===== src/rtl/bundle_pack_pkg.sv =====
// bundle_pack_pkg
//   Shared definitions for the bundle packing family.
//   - calc_rec_w / calc_tot_w / calc_num_beats / calc_idx_w: derived widths.
//   - pack_state_e: packer FSM states.
//   - field_offset: bit offset of each record field inside one record,
//     LSB to MSB: b, then for each bar entry j: d[j], c[j], then a.
//     An unpacker uses the same function so both sides agree on layout.
package bundle_pack_pkg;

  typedef enum logic {
    IDLE = 1'b0,
    SEND = 1'b1
  } pack_state_e;

  typedef enum logic [1:0] {
    FLD_B = 2'd0,
    FLD_D = 2'd1,
    FLD_C = 2'd2,
    FLD_A = 2'd3
  } field_kind_e;

  function automatic int calc_rec_w(input int a_w, input int bar_depth,
                                    input int c_w, input int d_w, input int b_w);
    return a_w + bar_depth * (c_w + d_w) + b_w;
  endfunction

  function automatic int calc_tot_w(input int num_elem, input int rec_w);
    return num_elem * rec_w;
  endfunction

  function automatic int calc_num_beats(input int tot_w, input int beat_w);
    return (tot_w + beat_w - 1) / beat_w;
  endfunction

  // Beat index width; never narrower than one bit.
  function automatic int calc_idx_w(input int num_beats);
    return (num_beats > 1) ? $clog2(num_beats) : 1;
  endfunction

  // Offset of a field within a record. j selects the bar entry for FLD_D/FLD_C.
  function automatic int field_offset(input field_kind_e kind, input int j,
                                      input int bar_depth, input int c_w,
                                      input int d_w, input int b_w);
    int pair_w;
    int off;
    pair_w = c_w + d_w;
    case (kind)
      FLD_B:   off = 0;
      FLD_D:   off = b_w + j * pair_w;
      FLD_C:   off = b_w + j * pair_w + d_w;
      default: off = b_w + bar_depth * pair_w;
    endcase
    return off;
  endfunction

endpackage


===== src/rtl/bundle_flatten.sv =====
// bundle_flatten
//   Purely combinational: maps a vector of NUM_ELEM records onto one flat
//   word. Element e occupies flat[e*REC_W +: REC_W]; fields inside a record
//   are placed by bundle_pack_pkg::field_offset.
// Ports:
//   in_a      NUM_ELEM*A_W             field a per element
//   in_bar_c  NUM_ELEM*BAR_DEPTH*C_W   c of bar entry (e*BAR_DEPTH+j)
//   in_bar_d  NUM_ELEM*BAR_DEPTH*D_W   d of bar entry (e*BAR_DEPTH+j)
//   in_b      NUM_ELEM*B_W             field b per element
//   flat      TOT_W                    packed record vector
module bundle_flatten
  import bundle_pack_pkg::*;
#(
  parameter int NUM_ELEM  = 2,
  parameter int BAR_DEPTH = 2,
  parameter int A_W       = 10,
  parameter int C_W       = 1,
  parameter int D_W       = 20,
  parameter int B_W       = 11,
  localparam int REC_W    = calc_rec_w(A_W, BAR_DEPTH, C_W, D_W, B_W),
  localparam int TOT_W    = calc_tot_w(NUM_ELEM, REC_W)
) (
  input  logic [NUM_ELEM*A_W-1:0]           in_a,
  input  logic [NUM_ELEM*BAR_DEPTH*C_W-1:0] in_bar_c,
  input  logic [NUM_ELEM*BAR_DEPTH*D_W-1:0] in_bar_d,
  input  logic [NUM_ELEM*B_W-1:0]           in_b,
  output logic [TOT_W-1:0]                  flat
);

  localparam int B_OFF = field_offset(FLD_B, 0, BAR_DEPTH, C_W, D_W, B_W);
  localparam int A_OFF = field_offset(FLD_A, 0, BAR_DEPTH, C_W, D_W, B_W);

  for (genvar gi = 0; gi < NUM_ELEM; gi++) begin : g_elem
    localparam int BASE = gi * REC_W;

    assign flat[BASE + B_OFF +: B_W] = in_b[gi*B_W +: B_W];
    assign flat[BASE + A_OFF +: A_W] = in_a[gi*A_W +: A_W];

    for (genvar gj = 0; gj < BAR_DEPTH; gj++) begin : g_bar
      localparam int IDX   = gi * BAR_DEPTH + gj;
      localparam int D_OFF = field_offset(FLD_D, gj, BAR_DEPTH, C_W, D_W, B_W);
      localparam int C_OFF = field_offset(FLD_C, gj, BAR_DEPTH, C_W, D_W, B_W);

      assign flat[BASE + D_OFF +: D_W] = in_bar_d[IDX*D_W +: D_W];
      assign flat[BASE + C_OFF +: C_W] = in_bar_c[IDX*C_W +: C_W];
    end
  end

endmodule


===== src/rtl/bundle_beat_packer.sv =====
// bundle_beat_packer
//   Captures a vector of NUM_ELEM records on the input handshake, flattens it
//   and streams the flat word out as NUM_BEATS beats of BEAT_W bits.
//   Bits at TOT_W and above in the last beat are zero.
// Ports:
//   clock, reset_n                   clock, asynchronous active-low reset
//   in_valid / in_ready              input vector handshake
//   in_a, in_bar_c, in_bar_d, in_b   record fields (see bundle_flatten)
//   out_valid / out_ready            beat handshake
//   out_data                         current beat
//   out_idx                          beat position in the flat word
//   out_last                         final beat of the vector
module bundle_beat_packer
  import bundle_pack_pkg::*;
#(
  parameter int NUM_ELEM  = 2,
  parameter int BAR_DEPTH = 2,
  parameter int A_W       = 10,
  parameter int C_W       = 1,
  parameter int D_W       = 20,
  parameter int B_W       = 11,
  parameter int BEAT_W    = 42,
  parameter int MSB_FIRST = 0,
  localparam int REC_W     = calc_rec_w(A_W, BAR_DEPTH, C_W, D_W, B_W),
  localparam int TOT_W     = calc_tot_w(NUM_ELEM, REC_W),
  localparam int NUM_BEATS = calc_num_beats(TOT_W, BEAT_W),
  localparam int IDX_W     = calc_idx_w(NUM_BEATS)
) (
  input  logic                              clock,
  input  logic                              reset_n,
  input  logic                              in_valid,
  output logic                              in_ready,
  input  logic [NUM_ELEM*A_W-1:0]           in_a,
  input  logic [NUM_ELEM*BAR_DEPTH*C_W-1:0] in_bar_c,
  input  logic [NUM_ELEM*BAR_DEPTH*D_W-1:0] in_bar_d,
  input  logic [NUM_ELEM*B_W-1:0]           in_b,
  output logic                              out_valid,
  input  logic                              out_ready,
  output logic [BEAT_W-1:0]                 out_data,
  output logic [IDX_W-1:0]                  out_idx,
  output logic                              out_last
);

  // The beat arrays are sized to the full index range so every counter value
  // selects a defined (zero) slot, even when NUM_BEATS is not a power of two.
  localparam int SLOTS = 1 << IDX_W;
  localparam int PAD_W = SLOTS * BEAT_W;

  localparam logic [IDX_W-1:0] START_IDX = (MSB_FIRST != 0) ? IDX_W'(NUM_BEATS - 1) : '0;
  localparam logic [IDX_W-1:0] TERM_IDX  = (MSB_FIRST != 0) ? '0 : IDX_W'(NUM_BEATS - 1);

  logic [TOT_W-1:0]  flat;
  logic [PAD_W-1:0]  flat_pad;
  logic [BEAT_W-1:0] in_beat   [SLOTS];
  logic [BEAT_W-1:0] hold_beat [SLOTS];

  pack_state_e       state_reg, state_next;
  logic [PAD_W-1:0]  hold_reg, hold_next;
  logic [IDX_W-1:0]  cnt_reg, cnt_next, cnt_step;
  logic [BEAT_W-1:0] data_reg, data_next;
  logic              last_reg, last_next;
  logic              capture;
  logic              advance;

  bundle_flatten #(
    .NUM_ELEM  (NUM_ELEM),
    .BAR_DEPTH (BAR_DEPTH),
    .A_W       (A_W),
    .C_W       (C_W),
    .D_W       (D_W),
    .B_W       (B_W)
  ) u_flatten (
    .in_a     (in_a),
    .in_bar_c (in_bar_c),
    .in_bar_d (in_bar_d),
    .in_b     (in_b),
    .flat     (flat)
  );

  always_comb begin
    flat_pad = '0;
    flat_pad[TOT_W-1:0] = flat;
  end

  for (genvar gi = 0; gi < SLOTS; gi++) begin : g_beat
    assign in_beat[gi]   = flat_pad[gi*BEAT_W +: BEAT_W];
    assign hold_beat[gi] = hold_reg[gi*BEAT_W +: BEAT_W];
  end

  // ---------------------------------------------------------------- FSM
  always_ff @(posedge clock or negedge reset_n) begin
    if (!reset_n) begin
      state_reg <= IDLE;
    end else begin
      state_reg <= state_next;
    end
  end

  always_comb begin
    state_next = state_reg;
    capture    = 1'b0;
    advance    = 1'b0;
    in_ready   = 1'b0;
    case (state_reg)
      IDLE: begin
        in_ready = 1'b1;
        if (in_valid) begin
          capture    = 1'b1;
          state_next = SEND;
        end
      end
      SEND: begin
        if (out_ready) begin
          if (!last_reg) begin
            advance = 1'b1;
          end else begin
            // Last beat leaves this cycle, so a new vector can be taken
            // in the same cycle without a bubble.
            in_ready = 1'b1;
            if (in_valid) begin
              capture = 1'b1;
            end else begin
              state_next = IDLE;
            end
          end
        end
      end
      default: state_next = IDLE;
    endcase
  end

  assign out_valid = (state_reg == SEND);

  // ------------------------------------------------------------ datapath
  assign cnt_step = (MSB_FIRST != 0) ? (cnt_reg - IDX_W'(1)) : (cnt_reg + IDX_W'(1));

  // The first beat is taken straight from the live flat word so it is
  // presented one cycle after the handshake; later beats come from hold_reg.
  always_comb begin
    hold_next = hold_reg;
    cnt_next  = cnt_reg;
    data_next = data_reg;
    last_next = last_reg;
    if (capture) begin
      hold_next = flat_pad;
      cnt_next  = START_IDX;
      data_next = in_beat[START_IDX];
      last_next = (START_IDX == TERM_IDX);
    end else if (advance) begin
      cnt_next  = cnt_step;
      data_next = hold_beat[cnt_step];
      last_next = (cnt_step == TERM_IDX);
    end
  end

  always_ff @(posedge clock or negedge reset_n) begin
    if (!reset_n) begin
      hold_reg <= '0;
      cnt_reg  <= '0;
      data_reg <= '0;
      last_reg <= 1'b0;
    end else begin
      hold_reg <= hold_next;
      cnt_reg  <= cnt_next;
      data_reg <= data_next;
      last_reg <= last_next;
    end
  end

  assign out_data = data_reg;
  assign out_idx  = cnt_reg;
  assign out_last = last_reg;

endmodule


===== config.mk =====
export PLATFORM = ihp-sg13g2
export DESIGN_NAME = bundle_beat_packer
export DESIGN_NICKNAME = d
export VERILOG_FILES = /design/src/rtl/bundle_pack_pkg.sv /design/src/rtl/bundle_flatten.sv /design/src/rtl/bundle_beat_packer.sv
export SDC_FILE = /design/constraint.sdc
export NUM_CORES = 1
export LEC_CHECK = 0
export ABC_CLOCK_PERIOD_IN_PS = 2700
export BUFFER_PORTS_ARGS = -buffer_cell sg13g2_buf_2
export CAP_MARGIN = 20
export CORE_ASPECT_RATIO = 0.8
export CORE_MARGIN = 25
export CORE_UTILIZATION = 59
export DETAILED_ROUTE_END_ITERATION = 8
export HOLD_SLACK_MARGIN = 0.05
export PLACE_DENSITY_LB_ADDON = 0.05
export SLEW_MARGIN = 10
export SYNTH_ARGS = -nofsm -noshare
export SYNTH_HDL_FRONTEND = slang
export SYNTH_SLANG_ARGS = --single-unit

===== constraint.sdc =====
create_clock -name clock -period 2.7 [get_ports clock]
set_clock_uncertainty 0.2 [all_clocks]
set_input_delay 0.135 -clock clock [delete_from_list [all_inputs] [get_ports clock]]
set_output_delay 0.135 -clock clock [all_outputs]
set_load 0.03 [all_outputs]

# == After elaboration in Yosys (flattened, before gate mapping) ==
# Cells that the tools add are included.
# op_classes
n_addsub,1
n_lt_le_gt_ge,1
eq_ne,1
n_mux,22
bitwise_logic,2
reduce_logical,1
# op_table
op,count
two-way mux 42 bit,4
binary-select mux 42 bit (select 2 bit),1
two-way mux 1 bit,12
case mux 1 bit (2 select lines),3
two-way mux 2 bit,2
>= comparator 3 bit (second input constant),1
NOT 2 -> 3 bit,1
adder 2 x 1 -> 2 bit (second input constant),1
== test 2 bit (second input constant),1
nonzero test 2 bit,1
NOT 1 bit,1
# totals
regBits,172
input_bits,130

# == Logic depth before layout (Yosys ltp) ==
# Gate-level depths: netlist (run 1).
# logic_depth
ltp_word,7
mapped_depth,7
depth_no_buf,4

# == Modules after synthesis ==
# A second synthesis (run 1) with hierarchy kept.
# hier_totals
hier_cells,791
area_unflattened_um2,15592.9
# by_module_without_submodules
module,instances,cells_each,area_per_inst_um2
bundle_beat_packer,1,665,14678.4
bundle_flatten,1,126,914.5

# == Worst setup path before layout (run 1) ==
# No wires, ideal clock.
# synth_timing
kind,reg2reg
from,"reg last_reg, in the netlist out_last"
to,reg hold_reg[100]
setup_ps,122
arrival_time_ps,918
required_ps,2378
slack_ps,1461
stages_incl_launch_ff,7
n_path_buf,3
path_cell_list,dfrbpq_1 > nand2_2 > a21oi_1 > buf_4 > buf_8 > buf_8 > mux2_1
# synth_between
elab_chain_len,3
# synth_lines
element,line,rtl
from (decl),bundle_beat_packer.sv:61,"logic last_reg, last_next;"
from (signal assigned),bundle_beat_packer.sv:166,last_reg <= last_next;
two-way mux 1 bit,bundle_beat_packer.sv:114,if (!last_reg) begin
two-way mux 1 bit,bundle_beat_packer.sv:113,if (out_ready) begin
case mux 1 bit (2 select lines),bundle_beat_packer.sv:104,case (state_reg)
to (signal assigned),bundle_beat_packer.sv:163,hold_reg <= hold_next;
to (decl),bundle_beat_packer.sv:58,"logic [PAD_W-1:0] hold_reg, hold_next;"
# Every way passes these cells.
# A chain may end at the register's enable or synchronous reset.

# == Final worst setup path (run 1) ==
# layout_timing
from,"reg last_reg, in the netlist out_last"
to,reg hold_reg[67]
# Same word-level chain as after synthesis.

==> results.toml, run 1 <==
[hold_path]
min_path_cells = 2
hold_start = "hold_reg[12]$_DFFE_PN0P_"
whs_endpoint = "hold_reg[12]$_DFFE_PN0P_"
hp-class = "flop to flop"

[clock_tree]
post-cts-setup-buffers = 0
clkLatencyLatePin_ps = 370
clk_pin_slew_ps = 30
cts_buffers = 49
cts-hold-fix-buffers = 130
cts.repair.resized = 0
htreeDepth = 5
tritoncts = "done"
ctsRootBufferMaster = "buf_8"
numClockSinks = 172
clockBufferDepth = 3

[sta]
relSlewSlack = 0.854
final-setup-viol-count = 0
drv_slew = 0
period_needed_ps = 1850
hold_viol_final = 0
setup_tns_ps = 0
drv_fanout = 1
holdWs_ps = 79.1
worst_pin_slew_ps = 366
fmax_ghz = 0.542
period_share = 0.684
rsz0062_at_grt = "no"

[worst_setup_path]
crit_path_max_fanout = 8
rrSetupSlack_ps = 850
rr_worst_depth = 6
crit_arrival_ps = 1900
setup.worst_path.start = "out_last$_DFFE_PN0P_"
r2r-end = "hold_reg[67]$_DFFE_PN0P_"
critPathRequiredTime_ps = 2750
crit_type = "flop to flop"
worstSetupStartpointType = "flop"
rr_startpoint = "out_last$_DFFE_PN0P_"
crit_path_end_kind = "flop"

[layout]
layout.nets = 1226
syn_to_final_growth_pct = 36.1
final_common_cell = "buf_2"
num_antenna_cells = 0
design_area_um2 = 19800
final_cell_mix = "buf_2, dfrbpq_1, mux2_1"
largest_reg_flops = 126
post-route-util = 0.832
drive_gt1_frac = 0.209

[synth]
synth_cells = 690
ys_seq_elements = 172
syn-cell-area_um2 = 14600
netlist_top_cells_area = "dfrbpq_1, mux2_1, o21ai_1"
avgSynthCellArea_um2 = 21.1
yosys_warnings = 1
seq_area_frac_synth = 0.578
syn-num-nets = 820
synth_top_area_cell = "dfrbpq_1"
synth_top_area_frac = 0.578
yosysUniqueCellTypes = 21

[power_and_ir_drop]
power_mw = 11.2
p_leak_nw = 455
power_density_nw_per_um2 = 564
ir_drop_uv = 4960

[floorplan]
die_width_um = 226
die_h_um = 191
nWellTaps = 0
initial_core_util = 0.612
dieArea_um2 = 43000
core_area_um2 = 23800
io_pins = 177
rows = 36

[grt]
antenna_found_initial = 0
grt_max_degree = 17
grt_pass1_wl_um = 51700
grt.busiest_layer = "Metal2"
groute.layer.metal3.usage = 0.157
grt.overflow.total = 0
metal4_usage = 0.00296
grt_usage = 0.104
grt_pass1_vias = 7121
grt_use_metal2 = 0.270

[routing]
drc_errors = 0
first_pass_iters = 4
ant_nets = 0
dr_total_vias = 6606
wire_per_inst_um = 30.6
viasPerCell = 5.97
drt_iter0_markers = 337
wirelength_um = 33800

[placed_design]
dpl-instance-area_um2 = 16200
post-dp-hpwl_um = 24200
gp_congestion = 0.547
io_buffer_count = 176

[run]
max_cap_violations = 0

[status]
violations = "fanout limit"
status = "complete, but fails checks"
## metrics by stage
stage,setup WS [ps],std cells
global route,705,1106
global placement,976,915
detailed placement,858,915
floorplan,1460,690
CTS,857,1106
finish,854,1106
## cell families after synthesis
group,after synthesis,synth area share
AOI/OAI and AO/OA,161,0.107
buffers and inverters,81,0.0634
DFF,172,0.578
muxes,142,0.177
and+or+nand+nor,134,0.0753
## where the power goes
group          internal, mW  switching [mW]
registers              5.15           0.452
clock network          1.77           0.823
logic                  1.52            1.49
## final cells by class
class                      count  area [µm²]
sequential                   172        8430
multi-input combinational    437        5230
fill                         786        4000
timing repair buffer         407        4460
clock inverter                12        65.3
clock buffer                  49        1500
inverter                      29         158
## synthesized netlist by cell type
master,n
nand2b_1,28
o21ai_1,138
nor2b_2,1
mux2_1,142
nor2_2,1
a22oi_1,4
dfrbpq_1,172
buf_8,15
nor2b_1,26
nand2_2,1
and2_1,2
a21oi_1,2
a221oi_1,16
inv_1,29
nand2_1,72
a21o_1,1
buf_1,5
nand2b_2,1
buf_2,16
buf_4,16
nand3_1,2
## worst max path at each step
stage / to
floorplan: hold_reg[100]$_DFFE_PN0P_
global placement: hold_reg[25]$_DFFE_PN0P_
detailed placement: hold_reg[67]$_DFFE_PN0P_
CTS: hold_reg[67]$_DFFE_PN0P_
global route: out_data[25]$_DFFE_PN0P_
finish: hold_reg[67]$_DFFE_PN0P_
## critical path, stage by stage (launching register included)
cell and delay, ps:
dfrbpq_1 250, nand2_2 90, a21oi_1 320, buf_1 200, buf_1 210, buf_1 250, mux2_1 210
## metal layers
layer	routed length [µm]	vias up
Metal2	18700	3084
Metal1	-	3363
Metal5	0	-
Metal4	1030	0
Metal3	14000	159
(Power assumes the default switching activity.)
==> run 2, diff against run 1 <==
Settings changed: ABC_CLOCK_PERIOD_IN_PS 2700 to 1900, CORE_UTILIZATION 59 to 55.
Clock period 2.7 ns to 1.9 ns, I/O delays scaled along.
==> run 2 against run 1 <==
The run still ends with fanout limit unresolved. Critical path depth shrank 1. Clock power grew 43%. Count of clock-buffer cells in the layout is the same. Wire length grew 1.7%. Final cell count grew 1.4%. Non-clock buffer count grew 16. Combinational power grew 46%. Global-route usage shrank 0.67 points. Maximum frequency grew 13%. Die area grew 5.5%. Power grew 43%. Hold slack lost 4.2 ps. Critical path type unchanged. Largest cell class unchanged. Largest power group unchanged.
==> results.toml, run 2 (synthesis gave the netlist of run 1 again) <==
[clock_tree]
ctsRootBufferMaster = "buf_8"
clockBufferDepth = 3
clkLatencyLatePin_ps = 370
tritoncts = "done"
cts.repair.resized = 0
clk_pin_slew_ps = 30
numClockSinks = 172
cts_buffers = 49
htreeDepth = 5
post-cts-setup-buffers = 0

[layout]
post-route-util = 0.771
fin_cells = 1122
design_area_um2 = 20100
drive_gt1_frac = 0.223
num_antenna_cells = 0
final_cell_mix = "buf_2, dfrbpq_1, mux2_1"
layout.nets = 1242
n_fill_cell = 991
syn_to_final_growth_pct = 37.8
final_common_cell = "buf_2"
largest_reg_flops = 126

[worst_setup_path]
r2r-end = "hold_reg[11]$_DFFE_PN0P_"
crit_family = "buffers and inverters"
rr_worst_depth = 5
cpPeakStageDelay_ps = 390
rr_startpoint = "out_last$_DFFE_PN0P_"
path_cells = "nand2_2, a21o_1, buf_1, o21ai_1, dlygate4sd3_1"
crit_path_end_kind = "flop"
critPathRequiredTime_ps = 1950
worstSetupStartpointType = "flop"
crit_type = "flop to flop"
cp_slowest_cell = "dlygate4sd3_1"
rrSetupSlack_ps = 260
worstPathBufferInverterCount = 2
crit_path_max_fanout = 8
crit_arrival_ps = 1690

[routing]
dr_total_vias = 6605
metal3_wirelength_um = 14000
first_pass_iters = 4
wirelength_um = 34400
drc_errors = 0
drt-metal2-wl_um = 19500
ant_nets = 0
drt_iter0_markers = 422
viasPerCell = 5.89
metal4_length_um = 772
wire_per_inst_um = 30.6

[floorplan]
initial_core_util = 0.560
die_h_um = 196
io_pins = 177
nWellTaps = 0
dieArea_um2 = 45400
die_width_um = 232
rows = 38
core_area_um2 = 26100

[sta]
drv_fanout = 1
period_share = 0.861
setup_tns_ps = 0
rsz0062_at_grt = "no"
final-setup-viol-count = 0
drv_slew = 0
holdWs_ps = 74.9
hold_viol_final = 0
setup_ws_ps = 263
relSlewSlack = 0.835
period_needed_ps = 1640
fmax_ghz = 0.611
worst_pin_slew_ps = 414

[placed_design]
io_buffer_count = 176
dp_cells = 925
dpl-instance-area_um2 = 16300
gp_congestion = 0.544
place_ws_ps = 383
post-dp-hpwl_um = 24800

[grt]
grt_usage = 0.0974
antenna_found_initial = 0
grt.overflow.total = 0
grt_max_degree = 17
grt_pass1_vias = 6937
grt_pass1_wl_um = 51200

[power_and_ir_drop]
p_leak_nw = 572
power_mw = 16.1
ir_drop_uv = 14900
power_density_nw_per_um2 = 799

[hold_path]
hold_start = "in_a[1]"
min_path_cells = 3
hp-class = "input port to flop"
whs_endpoint = "hold_reg[54]$_DFFE_PN0P_"

[run]
max_cap_violations = 0

[status]
violations = "fanout limit"
status = "complete, but fails checks"
[run 2: worst max path at each step]
| stage | from | endpoint | cells after the start |
|---|---|---|---|
| after detailed placement | out_last$_DFFE_PN0P_ | hold_reg[117]$_DFFE_PN0P_ | 6 |
| final | out_last$_DFFE_PN0P_ | hold_reg[11]$_DFFE_PN0P_ | 5 |
| after CTS | out_last$_DFFE_PN0P_ | hold_reg[11]$_DFFE_PN0P_ | 5 |
| after global placement | out_idx[0]$_DFFE_PN0P_ | out_data[19]$_DFFE_PN0P_ | 5 |
| after global routing | out_last$_DFFE_PN0P_ | hold_reg[11]$_DFFE_PN0P_ | 5 |
| after floorplan | out_last$_DFFE_PN0P_ | hold_reg[100]$_DFFE_PN0P_ | 6 |
[run 2: cell type report]
| type | count | area (µm²) | share of cell area |
|---|---|---|---|
| inverter | 29 | 158 | 0.00785 |
| timing repair buffer | 423 | 4710 | 0.234 |
| sequential | 172 | 8430 | 0.419 |
| clock inverter | 12 | 65.3 | 0.00325 |
| multi-input combinational | 437 | 5230 | 0.260 |
| clock buffer | 49 | 1500 | 0.0748 |
[run 2: repair_timing]
| item | CTS | global route |
|---|---|---|
| hold endpoints to repair | 202 | 2 |
| setup endpoints to repair | 0 | 0 |
| hold buffers | 134 | 2 |
[run 2: power by group]
group          internal (mW)  total (mW)  switching (mW)
clock network           2.51        3.70            1.19
registers               7.32        7.96           0.638
logic                   2.27        4.40            2.13
total                   12.1        16.1            3.95
[run 2: per-layer routing]
layer | up-vias | global-route usage | share of wire
Metal1 | 3390 | - | -
Metal2 | 3073 | 0.259 | 0.57
Metal3 | 142 | 0.143 | 0.41
Metal4 | 0 | 0.000858 | 0.022
Metal5 | - | 0 | 0
[run 2: worst reg2reg max path: stages (launching register included)]
cell	delay, ps
dfrbpq_1	250
nand2_2	90
a21o_1	230
buf_1	220
o21ai_1	130
dlygate4sd3_1	390
==> run 3, diff against run 2 <==
Settings changed: CORE_UTILIZATION 55 to 35.
==> run 3 against run 2 <==
The flow still finishes with violations (fanout limit). Setup slack improved by 25 ps. Utilization fell by 27 points. Final cell count increased by 0.62%. Critical path depth rose by 2. Die area up 43%. Clock power hardly changed. Count of clock-buffer cells in the layout is the same. Critical endpoint is now hold_reg[2]$_DFFE_PN0P_. Largest power group unchanged.
==> results.toml, run 3 (synthesis gave the netlist of run 1 again) <==
[status]
status = "complete, but fails checks"
violations = "fanout limit"

[grt]
groute.layer.metal3.usage = 0.119
antenna_found_initial = 0
metal4_usage = 0
grt_usage = 0.0705
grt_max_degree = 17
grt.busiest_layer = "Metal2"
grt_use_metal2 = 0.168
grt.overflow.total = 0
grt_pass1_wl_um = 52500
grt_pass1_vias = 7177

[placed_design]
gp_congestion = 0.535
place_ws_ps = 339
post-dp-hpwl_um = 26700
dp_cells = 929
io_buffer_count = 176

[power_and_ir_drop]
power_density_nw_per_um2 = 795
ir_drop_uv = 7590
power_mw = 16.0
p_leak_nw = 1440

[sta]
fmax_ghz = 0.621
setup_ws_ps = 288
final-setup-viol-count = 0
period_share = 0.848
period_needed_ps = 1610
rsz0062_at_grt = "no"
setup_tns_ps = 0
drv_fanout = 1
drv_slew = 0
hold_viol_final = 0
relSlewSlack = 0.890
worst_pin_slew_ps = 275

[layout]
num_antenna_cells = 0
n_fill_cell = 2278
final_cell_mix = "buf_2, dfrbpq_1, mux2_1"
post-route-util = 0.498
largest_reg_flops = 126
layout.nets = 1249
final_common_cell = "buf_2"
drive_gt1_frac = 0.214
syn_to_final_growth_pct = 38.0
fin_cells = 1129

[floorplan]
initial_core_util = 0.361
dieArea_um2 = 64700
io_pins = 177
die_width_um = 278
core_area_um2 = 40400
rows = 47
nWellTaps = 0
die_h_um = 233

[routing]
ant_nets = 0
metal3_wirelength_um = 15800
wirelength_um = 34700
metal4_length_um = 336
first_pass_iters = 4
drt_iter0_markers = 272
drc_errors = 0
viasPerCell = 5.66
dr_total_vias = 6395
wire_per_inst_um = 30.8
drt-metal2-wl_um = 18600

[worst_setup_path]
rr_startpoint = "out_valid$_DFF_PN0_"
worstSetupStartpointType = "flop"
crit_path_end_kind = "flop"
rr_worst_depth = 7
crit_type = "flop to flop"
setup.worst_path.start = "out_valid$_DFF_PN0_"
crit_arrival_ps = 1660
critPathRequiredTime_ps = 1950
crit_path_max_fanout = 8

[hold_path]
min_path_cells = 3
hold_start = "in_bar_d[77]"
hp-class = "input port to flop"

[run]
max_cap_violations = 0

[clock_tree]
tritoncts = "done"
ctsRootBufferMaster = "buf_8"
clk_pin_slew_ps = 30
cts_buffers = 49
clockBufferDepth = 3
post-cts-setup-buffers = 0
clkLatencyLatePin_ps = 370
numClockSinks = 172
cts.repair.resized = 0
htreeDepth = 5
cts-hold-fix-buffers = 136
[run 3: cell types whose count changed in the layout (fill, tap and decap cells not counted)]
| cell | delta |
|---|---|
| buf_1 | +12 |
| buf_8 | -2 |
| dlygate4sd3_1 | +3 |
| buf_4 | -1 |
| buf_2 | -5 |
[run 3: critical path: stages (launching register included)]
cell and delay [ps]:
dfrbpq_1 190, buf_1 160, a21o_1 180, buf_2 130, buf_1 140, nand2_1 70
o21ai_1 40, dlygate4sd3_1 390
[run 3: path summary, 6_finish.rpt]
| kind | end | slack, ps |
|---|---|---|
| max in group asynchronous | out_data[25]$_DFFE_PN0P_ | 750 |
| worst max register to register | hold_reg[2]$_DFFE_PN0P_ | 290 |
| worst max-delay path | hold_reg[2]$_DFFE_PN0P_ | 290 |
| worst min-delay path | hold_reg[112]$_DFFE_PN0P_ | 80 |
| worst min register to register | hold_reg[0]$_DFFE_PN0P_ | 80 |
| min in group asynchronous | out_data[8]$_DFFE_PN0P_ | 190 |
[run 3: layout make-up]
type / count / area (µm²) / area share
Clock inverter: 12 / 65.3 / 0.00325
Clock buffer: 49 / 1500 / 0.0747
Multi-Input combinational cell: 437 / 5230 / 0.260
Sequential cell: 172 / 8430 / 0.419
Timing Repair Buffer: 430 / 4740 / 0.235
Inverter: 29 / 158 / 0.00784
[run 3: report_power, final]
part | total, mW | internal [mW] | switching, mW
combinational | 4.34 | 2.26 | 2.07
sequential | 7.94 | 7.32 | 0.621
clock | 3.72 | 2.52 | 1.20
total | 16.0 | 12.1 | 3.90
[run 3: stage by stage]
| stage | hold slack (ps) | cell area (µm²) |
|---|---|---|
| 5_1_grt | 50.3 | 20100 |
| 3_5_place_dp | 75.3 | 16300 |
| 4_1_cts | 51.3 | 20100 |
| 2_1_floorplan | -7.99 | 14600 |
| 3_3_place_gp | 71.2 | 16300 |
| 6_report | 78.6 | 20100 |
[run 3: routing by layer]
metal | vias up | share of wire
Metal4 | 0 | 0.0097
Metal5 | - | 0
Metal2 | 2930 | 0.53
Metal1 | 3405 | -
Metal3 | 60 | 0.46
